<file path="src/rtl/scl_timing_generator.sv">
// SCL timing generator for the I2C master.
// Drives the open-drain SCL with separate high/low phase counts and
// synchronises the pad input. Another master pulling SCL low ends our high
// phase early. A slave stretching the clock is tracked, and can optionally
// time out. Edge pulses on the synchronised SCL are provided for the bit FSM.
//
// state   | meaning
// --------+--------------------------------------------------------------
// IDLE    | SCL released, waiting for enable (and no pending timeout)
// HIGH    | SCL released, counting the high phase
// LOW     | SCL driven low, counting the low phase
// HOLD    | SCL driven low past the low phase while scl_wait is set
// RELEASE | SCL released, waiting for the synchronised pad to read high
module scl_timing_generator #(
    parameter int DIV_W       = 16,
    parameter int TMO_W       = 20,
    parameter int SYNC_STAGES = 2
) (
    input  logic             clk,
    input  logic             rst_n,
    input  logic             scl_en,
    input  logic             scl_wait,
    input  logic [DIV_W-1:0] scl_hi_cnt,
    input  logic [DIV_W-1:0] scl_lo_cnt,
    input  logic             tmo_en,
    input  logic [TMO_W-1:0] tmo_cnt,
    input  logic             scl_i,
    output logic             scl_o,
    output logic [DIV_W-1:0] scl_hi_cur,
    output logic [DIV_W-1:0] scl_lo_cur,
    output logic             scl_stretched,
    output logic             scl_timeout,
    output logic             scl_rise,
    output logic             scl_fall
);

    typedef enum logic [2:0] {
        ST_IDLE    = 3'd0,
        ST_HIGH    = 3'd1,
        ST_LOW     = 3'd2,
        ST_HOLD    = 3'd3,
        ST_RELEASE = 3'd4
    } state_t;

    state_t                 state_q;
    logic [SYNC_STAGES-1:0] sync_q;
    logic                   scl_prev_q;
    logic [DIV_W-1:0]       cnt_q;
    logic [TMO_W-1:0]       tmo_q;
    logic [DIV_W-1:0]       hi_cur_q;
    logic [DIV_W-1:0]       lo_cur_q;
    logic                   scl_o_q;
    logic                   stretched_q;
    logic                   timeout_q;

    logic scl_s;
    logic scl_s_nxt;

    // The synchronised pad level, and the value it will take after the next
    // edge; the latter lets scl_stretched be registered yet exact.
    assign scl_s     = sync_q[SYNC_STAGES-1];
    assign scl_s_nxt = sync_q[SYNC_STAGES-2];

    assign scl_rise = scl_s & ~scl_prev_q;
    assign scl_fall = ~scl_s & scl_prev_q;

    assign scl_o         = scl_o_q;
    assign scl_hi_cur    = hi_cur_q;
    assign scl_lo_cur    = lo_cur_q;
    assign scl_stretched = stretched_q;
    assign scl_timeout   = timeout_q;

    // Pad synchroniser and edge history; idles high like a released bus.
    always_ff @(posedge clk or negedge rst_n) begin
        if (!rst_n) begin
            sync_q     <= '1;
            scl_prev_q <= 1'b1;
        end else begin
            sync_q     <= {sync_q[SYNC_STAGES-2:0], scl_i};
            scl_prev_q <= scl_s;
        end
    end

    // Phase sequencing, config latching and stretch timeout.
    always_ff @(posedge clk or negedge rst_n) begin
        if (!rst_n) begin
            state_q     <= ST_IDLE;
            cnt_q       <= '0;
            tmo_q       <= '0;
            hi_cur_q    <= '0;
            lo_cur_q    <= '0;
            scl_o_q     <= 1'b1;
            stretched_q <= 1'b0;
            timeout_q   <= 1'b0;
        end else if (!scl_en) begin
            // Disable wins over everything and is the only way to clear a timeout.
            state_q     <= ST_IDLE;
            cnt_q       <= '0;
            tmo_q       <= '0;
            hi_cur_q    <= scl_hi_cnt;
            lo_cur_q    <= scl_lo_cnt;
            scl_o_q     <= 1'b1;
            stretched_q <= 1'b0;
            timeout_q   <= 1'b0;
        end else begin
            stretched_q <= 1'b0;
            case (state_q)
                ST_IDLE: begin
                    scl_o_q <= 1'b1;
                    if (!timeout_q) begin
                        state_q <= ST_HIGH;
                        cnt_q   <= hi_cur_q;
                    end
                end
                ST_HIGH: begin
                    // A foreign pull-down and our own terminal count share one load.
                    if (cnt_q == '0 || scl_fall) begin
                        state_q <= ST_LOW;
                        cnt_q   <= lo_cur_q;
                        scl_o_q <= 1'b0;
                    end else begin
                        cnt_q <= cnt_q - 1'b1;
                    end
                end
                ST_LOW: begin
                    if (cnt_q == '0) begin
                        if (scl_wait) begin
                            state_q <= ST_HOLD;
                        end else begin
                            state_q     <= ST_RELEASE;
                            scl_o_q     <= 1'b1;
                            stretched_q <= ~scl_s_nxt;
                        end
                    end else begin
                        cnt_q <= cnt_q - 1'b1;
                    end
                end
                ST_HOLD: begin
                    if (!scl_wait) begin
                        state_q     <= ST_RELEASE;
                        scl_o_q     <= 1'b1;
                        stretched_q <= ~scl_s_nxt;
                    end
                end
                ST_RELEASE: begin
                    // Timeout is checked before the rise so it wins a tie.
                    if (tmo_en && tmo_q == tmo_cnt) begin
                        state_q   <= ST_IDLE;
                        timeout_q <= 1'b1;
                        tmo_q     <= '0;
                        scl_o_q   <= 1'b1;
                    end else if (scl_s) begin
                        state_q <= ST_HIGH;
                        cnt_q   <= hi_cur_q;
                        tmo_q   <= '0;
                    end else begin
                        stretched_q <= ~scl_s_nxt;
                        if (tmo_q != '1) begin
                            tmo_q <= tmo_q + 1'b1;
                        end
                    end
                end
                default: begin
                    state_q <= ST_IDLE;
                    scl_o_q <= 1'b1;
                end
            endcase
        end
    end

endmodule
</file>
<file path="config.mk">
export PLATFORM = ihp-sg13g2
export DESIGN_NAME = scl_timing_generator
export DESIGN_NICKNAME = d
export VERILOG_FILES = /design/src/rtl/scl_timing_generator.sv
export SDC_FILE = /design/constraint.sdc
export NUM_CORES = 1
export LEC_CHECK = 0
export BUFFER_PORTS_ARGS = -buffer_cell sg13g2_buf_2
export CAP_MARGIN = 20
export CORE_AREA = 20 20 123 177
export CTS_CLUSTER_SIZE = 5
export DETAILED_ROUTE_END_ITERATION = 6
export DIE_AREA = 0 0 143 197
export PLACE_DENSITY = 0.77
export SLEW_MARGIN = 10
export SYNTH_ARGS = -nofsm -noshare
export SYNTH_HDL_FRONTEND = slang
export SYNTH_SLANG_ARGS = --single-unit
</file>
<file path="constraint.sdc">
create_clock -name clk -period 1.5 [get_ports clk]
set_input_delay 0.075 -clock clk [delete_from_list [all_inputs] [get_ports clk]]
set_output_delay 0.075 -clock clk [all_outputs]
set_load 0.1 [all_outputs]
</file>
==> results of run 1 <==
per-layer routing:
metal / global-route usage [%] / up-vias / wire (µm)
Metal1: - / 2070 / -
Metal2: 26.0 / 1977 / 10700
Metal3: 12.3 / 205 / 7220
Metal4: 0.533 / 2 / 1290
Metal5: 0 / - / 12
synthesized netlist by cell type:
library cell / count / area, µm²
nand3_1: 9 / 81.6
nand2b_1: 3 / 27.2
buf_8: 7 / 165
buf_2: 12 / 109
and2_1: 18 / 163
buf_1: 16 / 116
nor4_1: 13 / 142
nor3_1: 13 / 118
a21o_1: 34 / 432
buf_4: 2 / 29.0
a21oi_2: 3 / 43.5
or4_1: 1 / 14.5
nand3b_1: 1 / 12.7
nand4_1: 5 / 54.4
or2_1: 3 / 27.2
dfrbpq_1: 77 / 3770
nor3_2: 1 / 16.3
and4_1: 1 / 14.5
nor4_2: 3 / 65.3
or3_1: 3 / 38.1
nor2b_1: 11 / 99.8
a21oi_1: 23 / 209
mux2_1: 35 / 635
xor2_1: 12 / 174
and3_1: 3 / 38.1
a22oi_1: 16 / 174
nand2_1: 34 / 247
a221oi_1: 4 / 58.1
o21ai_1: 40 / 363
xnor2_1: 9 / 131
nor2_1: 33 / 240
inv_1: 14 / 76.2
timing repair:
| action | 4_1_cts | 5_1_grt |
|---|---|---|
| setup buffers | 0 | 4 |
| setup endpoints to repair | 30 | 40 |
| pin swaps | 3 | 30 |
| hold endpoints to repair | 33 | 1 |
| gates resized for setup | 2 | 25 |
| hold buffers | 33 | 1 |
sequential cells by signal (all words and copies together) (netlist names):
signal	count
tmo_q	20
scl_timeout	1
cnt_q	16
scl_o	1
sync_q	2
scl_lo_cur	16
scl_prev_q	1
scl_hi_cur	16
state_q	3
scl_stretched	1
worst min-delay path by stage:
stage          startpoint          to  slack [ps]  cells past startpoint
6_report           scl_en  state_q[1]          30                      3
5_1_grt            scl_en  state_q[1]          40                      3
4_1_cts             rst_n    tmo_q[3]           3                      1
3_5_place_dp        scl_i   sync_q[0]         190                      2
3_3_place_gp        scl_i   sync_q[0]         190                      2
2_1_floorplan       scl_i   sync_q[0]         130                      1
placed cells by master, fill, tap and decap left out, drive strengths merged, types with 11 or more instances in the layout:
cell type / netlist / layout
nor4: 16 / 16
xor2: 12 / 12
nor2b: 11 / 11
nor2: 33 / 33
and2: 18 / 18
buf: 37 / 195
a21o: 34 / 34
dfrbpq: 77 / 77
dlygate4sd3: 0 / 34
a21oi: 26 / 26
mux2: 35 / 35
o21ai: 40 / 40
nand2: 34 / 34
inv: 14 / 17
nor3: 14 / 14
a22oi: 16 / 16
critical path: cells and delay by family, from the launching register on:
family / cells / cell delay [ps]
compound gates: 4 / 490
flops: 1 / 200
buf+inv: 2 / 250
simple gates: 3 / 420
power breakdown:
group,total (mW),internal [mW],switching [mW]
registers,3.29,3.13,0.161
clock network,2.29,1.60,0.692
logic,1.92,0.750,1.17
kinds of logic after synthesis:
group	synth area share [%]
xor gates and xnor gates	3.87
buffers and inverters	6.28
and+or+nand+nor	17.7
muxes	8.05
AOI/OAI and AO/OA	16.2
DFF	47.8
through the flow:
step	area [µm²]	TNS, ps	total power [mW]	util, %	setup slack (ps)
2_1_floorplan	7890	0	4.60	-	46.2
3_3_place_gp	8990	-282	5.05	57.9	-31.9
3_5_place_dp	8990	-561	5.10	57.9	-42.0
4_1_cts	10300	0	7.46	66.4	12.8
5_1_grt	10500	-2970	7.79	67.5	-118
6_report	10500	0	7.50	67.5	8.90
cell type report:
cell class / instances / area share [%]
clock buffer: 17 / 7.15
sequential: 77 / 36.0
timing repair buffer: 212 / 20.5
multi-input combinational: 331 / 35.4
clock inverter: 3 / 0.156
inverter: 14 / 0.727
==> impl_summary.txt, run 1 <==
----------------------------------------------------
[Yosys]
  Per-instance average area after synthesis ... 17.2 µm²
  Number of storage elements in the synthesis netlist ... 77
  Post-synthesis sequential area ratio ... 47.8%
  Mapped Area ... 7890 µm²
  Net count of the mapped netlist ... 517
  Yosys warns ... 1
  Instance count of the mapped netlist ... 459
  Number of distinct library cell variants in the gate-level netlist after synthesis ... 32

[Setup path]
  Worst Setup SP ... cnt_q[5]
  Required time worst endpoint ... 1670 ps
  Worst r2r path cells ... 9
  CP Capture Type ... flop
  Worst Path Max Fanout ... 6
  Reg-to-reg startpoint ... cnt_q[5]
  Nature of the critical path startpoint ... flop
  Critical Path Slowest Stage Cell ... dfrbpq_1
  Capture point of the critical path ... cnt_q[8]
  Delay contributed by the slowest stage of the critical path ... 200 ps
  Arrival time of data at the critical path endpoint ... 1660 ps
  R2r setup slk ... 9 ps
  Critical path cell sequence ... nor4_2 > and2_1 > buf_1 > a21oi_2 > a21oi_2 > buf_1 > nor2_1 > o21ai_1 > a21oi_1
  Classification of the worst setup path ... reg2reg
  Crit Reg-Reg Endpoint ... cnt_q[8]

[Power and ir drop]
  Peak supply drop ... 7670 µV
  Pwr dens ... 716 nW/µm²
  Reported leakage power ... 409 nW

[Final layout]
  Filler Cell Count ... 694
  Area occupied by multi-input gates ... 3710 µm²
  Final cell count without fillers ... 654
  Area growth, synth to finish ... 32.9%
  Final nets ... 711
  Proportion of layout cells with a drive suffix above 1 ... 23.5%
  Inserted Diodes ... 0
  Register cell area after layout ... 3780 µm²

[Timing]
  Worst Hold Slack ... 27.7 ps
  Period minus WS final ... 1490 ps
  Slew @ Worst Pin ... 293 ps
  Highest attainable clock frequency ... 0.671 GHz
  Final cycle utilization of the critical path ... 99.4%
  Worst slew margin relative to its limit ... 88.3%
  Final hold vios ... 0
  Final setup violation count ... 0
  Slew Viols, Final ... 0
  Worst clock skew ... 13.0 ps
  Pins over their fanout limit ... 1
  RSZ-0062 raised after global routing ... true

[Status]
  Outcome ... finished, violations left
  Violated checks ... max-fanout violations

[Run]
  Maximum capacitance violations ... 0

[Clocking]
  Clock transition at path regs ... 30 ps
  CTS HTree Levels ... 4
  Clock root cell ... buf_8
  Clock tree from TritonCTS ... built
  TritonCTS Buffers ... 17
  Clock latency on the worst-skew pair ... 300 ps
  Clock tree sinks ... 77
  Buffer depth of the longest clock path ... 2

[Placement]
  Placed Cells incl. Taps ... 596
  Final HPWL from detailed placement ... 14600 µm
  Weighted congestion reported at the end of routability-driven placement ... 0.519
  Number of buffers inserted by port buffering ... 94

[Routing]
  Ratio of routed vias to standard cells ... 6.50
  First-pass iteration count of the detailed router ... 5
  Detail-routed net length per standard cell ... 29.4 µm
  # DRC ... 0
  Detailed-route wire length ... 19300 µm
  Number of DRC markers in iteration 0 ... 344
  Count of antenna-violating nets left after detailed routing ... 0
  Number of vias after detailed routing ... 4254

[Global routing]
  Via count of the first global-routing pass ... 4020
  Initial antenna violation count ... 0
  Global router's overall resource usage ... 9.35%
  Overflow left after global routing ... 0
  Maximum number of pins on one net before global-route repair ... 17
  First-pass GRT wire length ... 28700 µm

[Floorplan]
  Tapcells ... 0
  Core Area ... 15500 µm²
  Boundary pin count ... 95
  Initial Utilization ... 50.8%
  Die area ... 28200 µm²
  DIE WIDTH ... 143 µm
  Standard-cell rows ... 40
  Height of the die ... 197 µm

[Hold path]
  Path type of the worst min-delay path ... in2reg

----------------------------------------------------
No activity file was read; power rests on OpenSTA's default activity.
==> inputs of run 2 (changes only) <==
- GPL_TIMING_DRIVEN: not set -> 0
- SLEW_MARGIN: 10 -> 15
==> run 2 against run 1 <==
Against the previous run:
- the flow finishes with violations (max-fanout violations, negative setup slack)
- clock skew decreased by 7.1 ps
- via count is 7.0% higher
- register-to-register slack got worse by 90 ps
- die area unchanged
- first-iteration DRC count down 17%
- wire length rose by 9.8%
- critical path type unchanged
- largest cell class unchanged
==> impl_summary.txt, run 2 (synthesis results as in run 1) <==
----------------------------------------------------
[Status]
  Outcome ... finished, violations left (unchanged)
  Violated checks ... max-fanout violations, negative setup slack (was max-fanout violations)

[Routing]
  # DRC ... 0 (unchanged)
  Number of DRC markers in iteration 0 ... 286 (was 344)
  Count of antenna-violating nets left after detailed routing ... 0 (unchanged)
  Detailed-route wire length ... 21100 µm (was 19300 µm)
  Detail-routed net length per standard cell ... 30.8 µm (was 29.4 µm)
  Ratio of routed vias to standard cells ... 6.64 (was 6.50)
  Number of vias after detailed routing ... 4553 (was 4254)
  First-pass iteration count of the detailed router ... 5 (unchanged)

[Timing]
  Worst clock skew ... 5.88 ps (was 13.0 ps)
  Slew @ Worst Pin ... 281 ps (was 293 ps)
  Slew Viols, Final ... 0 (unchanged)
  Sum of negative setup slack ... -526 ps (was 0 ps)
  Highest attainable clock frequency ... 0.633 GHz (was 0.671 GHz)
  Pins over their fanout limit ... 1 (unchanged)
  Worst slew margin relative to its limit ... 88.8% (was 88.3%)
  Final hold vios ... 0 (unchanged)
  Worst setup margin ... -79.9 ps (was 8.90 ps)
  Final setup violation count ... 18 (was 0)
  Final cycle utilization of the critical path ... 105% (was 99.4%)
  Period minus WS final ... 1580 ps (was 1490 ps)
  RSZ-0062 raised after global routing ... true (unchanged)
  Worst Hold Slack ... 72.5 ps (was 27.7 ps)

[Final layout]
  Largest register FFs ... 20 (unchanged)
  Filler Cell Count ... 644 (was 694)
  Area growth, synth to finish ... 41.2% (was 32.9%)
  Proportion of layout cells with a drive suffix above 1 ... 29.0% (was 23.5%)
  Cell area after layout ... 11100 µm² (was 10500 µm²)
  Final nets ... 743 (was 711)
  Leading cell types in the layout, fill and taps excluded ... buf_2, buf_1, dfrbpq_1 (was buf_2, dfrbpq_1, buf_1)
  Largest register by flop count ... tmo_q (unchanged)
  Register cell area after layout ... 3810 µm² (was 3780 µm²)
  Inserted Diodes ... 0 (unchanged)
  Area occupied by multi-input gates ... 3740 µm² (was 3710 µm²)
  Most common library cell in the layout ignoring fill and taps ... buf_2 (unchanged)

[Setup path]
  Worst r2r path cells ... 11 (was 9)
  Critical Path Slowest Stage Cell ... dfrbpq_2 (was dfrbpq_1)
  CP Capture Type ... flop (unchanged)
  Cell repeated most along the worst path ... buf_8
  Nature of the critical path startpoint ... flop (unchanged)
  Classification of the worst setup path ... reg2reg (unchanged)
  R2r setup slk ... -80 ps (was 9 ps)
  Crit Reg-Reg Endpoint ... tmo_q[15] (was cnt_q[8])
  Delay contributed by the slowest stage of the critical path ... 210 ps (was 200 ps)
  Required time worst endpoint ... 1680 ps (was 1670 ps)
  Worst Setup SP ... tmo_q[2] (was cnt_q[5])
  Critical path cell sequence ... buf_1 > and4_1 > nand4_1 > buf_4 > buf_8 > nor3_2 > buf_8 > or3_1 > nor2_2 > o21ai_1 > a21o_1 (was nor4_2 > and2_1 > buf_1 > a21oi_2 > a21oi_2 > buf_1 > nor2_1 > o21ai_1 > a21oi_1)
  Capture point of the critical path ... tmo_q[15] (was cnt_q[8])
  Arrival time of data at the critical path endpoint ... 1760 ps (was 1660 ps)
  Reg-to-reg startpoint ... tmo_q[2] (was cnt_q[5])
  Worst Path Max Fanout ... 7 (was 6)

[Power and ir drop]
  Peak supply drop ... 12600 µV (was 7670 µV)
  Fraction of power consumed by the clock network ... 28.6% (was 30.6%)
  Internal power summed over all cells ... 5.80 mW (was 5.48 mW)
  Relative contribution of sequential cells to total power ... 41.8% (was 43.8%)
  Total power after layout ... 7.96 mW (was 7.50 mW)
  Pwr dens ... 715 nW/µm² (was 716 nW/µm²)
  Net switching power ... 2.16 mW (was 2.03 mW)
  Net switching share of the total power ... 27.2% (was 27.0%)
  Reported leakage power ... 384 nW (was 409 nW)
  Comb power frac ... 29.6% (was 25.6%)

[Global routing]
  Overflow left after global routing ... 0 (unchanged)
  Global router's overall resource usage ... 10.0% (was 9.35%)
  Via count of the first global-routing pass ... 4135 (was 4020)
  First-pass GRT wire length ... 30700 µm (was 28700 µm)
  Initial antenna violation count ... 0 (unchanged)
  Maximum number of pins on one net before global-route repair ... 17 (unchanged)

[Clocking]
  CTS HTree Levels ... 4 (unchanged)
  Clock latency on the worst-skew pair ... 290 ps (was 300 ps)
  Clock root cell ... buf_8 (unchanged)
  TritonCTS Buffers ... 17 (unchanged)
  Clock tree from TritonCTS ... built (unchanged)
  Clock transition at path regs ... 30 ps (about the same)
  Buffer depth of the longest clock path ... 2 (unchanged)
  Clock tree sinks ... 77 (unchanged)

[Floorplan]
  Initial Utilization ... 50.8% (unchanged)
  Boundary pin count ... 95 (unchanged)
  DIE WIDTH ... 143 µm (unchanged)
  Height of the die ... 197 µm (unchanged)
  Standard-cell rows ... 40 (unchanged)
  Tapcells ... 0 (unchanged)
  Core Area ... 15500 µm² (unchanged)
  Die area ... 28200 µm² (unchanged)

[Placement]
  Post-placement setup slack ... -618 ps (was -42.0 ps)
  Weighted congestion reported at the end of routability-driven placement ... 0.516 (was 0.519)
  Number of buffers inserted by port buffering ... 93 (was 94)
  Placed instance area ... 8960 µm² (was 8990 µm²)
  Final HPWL from detailed placement ... 14700 µm (was 14600 µm)

[Hold path]
  Path type of the worst min-delay path ... in2reg (unchanged)

[Run]
  Maximum capacitance violations ... 0 (unchanged)

----------------------------------------------------
run 2: changes by cell type in the layout (fill, tap and decap cells not counted), moves of 2 or more:
cell | before | now
dfrbpq_2 | 2 | 19
a21oi_1 | 22 | 20
nor2_1 | 32 | 28
buf_1 | 64 | 80
nor2_2 | 1 | 5
buf_16 | 16 | 22
nand2_1 | 34 | 31
buf_4 | 4 | 6
nor3_2 | 6 | 3
a21oi_2 | 4 | 6
nand2_2 | 0 | 3
nor3_1 | 8 | 11
dfrbpq_1 | 75 | 58
buf_8 | 6 | 14
run 2: layer usage:
metal / global-route usage [%] / wire length, µm
Metal5: 0 / 0
Metal4: 0.452 / 1730
Metal3: 12.8 / 7820
Metal2: 28.4 / 11600
run 2: metrics by stage:
stage                     utilization (%)  cells
final                                71.7    686
after global routing                 71.7    686
after CTS                            68.2    649
after detailed placement             57.7    584
after global placement               56.2    552
after floorplan                         -    459
run 2: power by group through the flow:
stage          clock network, mW  registers [mW]  logic, mW
6_report                    2.28            3.32       2.36
5_1_grt                     2.38            3.34       2.50
4_1_cts                     2.30            3.29       2.02
3_5_place_dp                   0            3.29       1.80
3_3_place_gp                   0            3.29       1.74
2_1_floorplan                  0            3.54       1.06
run 2: timing repair:
item                                    in CTS  in global routing
endpoints found under the setup margin      39                 36
hold buffers                                33                  0
hold endpoints to repair                    33                  0
gates resized for setup                     60                 46
setup buffers                               21                 45
pin swaps                                   27                 51
run 2: how the worst min path moves through the flow:
stage,startpoint,end,cells after the start
after floorplan,scl_i,sync_q[0],1
after global placement,scl_i,sync_q[0],2
after detailed placement,scl_i,sync_q[0],2
after CTS,scl_wait,state_q[0],5
after global routing,scl_wait,state_q[0],5
final,scl_wait,state_q[0],5
run 2: cell type report:
class,count,area share (%)
multi-input combinational,331,33.6
timing repair buffer,222,21.8
buffer,22,2.84
sequential,77,34.2
inverter,14,0.684
clock inverter,3,0.147
clock buffer,17,6.73
run 2: worst max-delay path: cells and delay by family, from the launching register on:
family / cells / cell delay, ps
flops: 1 / 210
buf+inv: 4 / 420
compound gates: 2 / 200
simple gates: 5 / 630
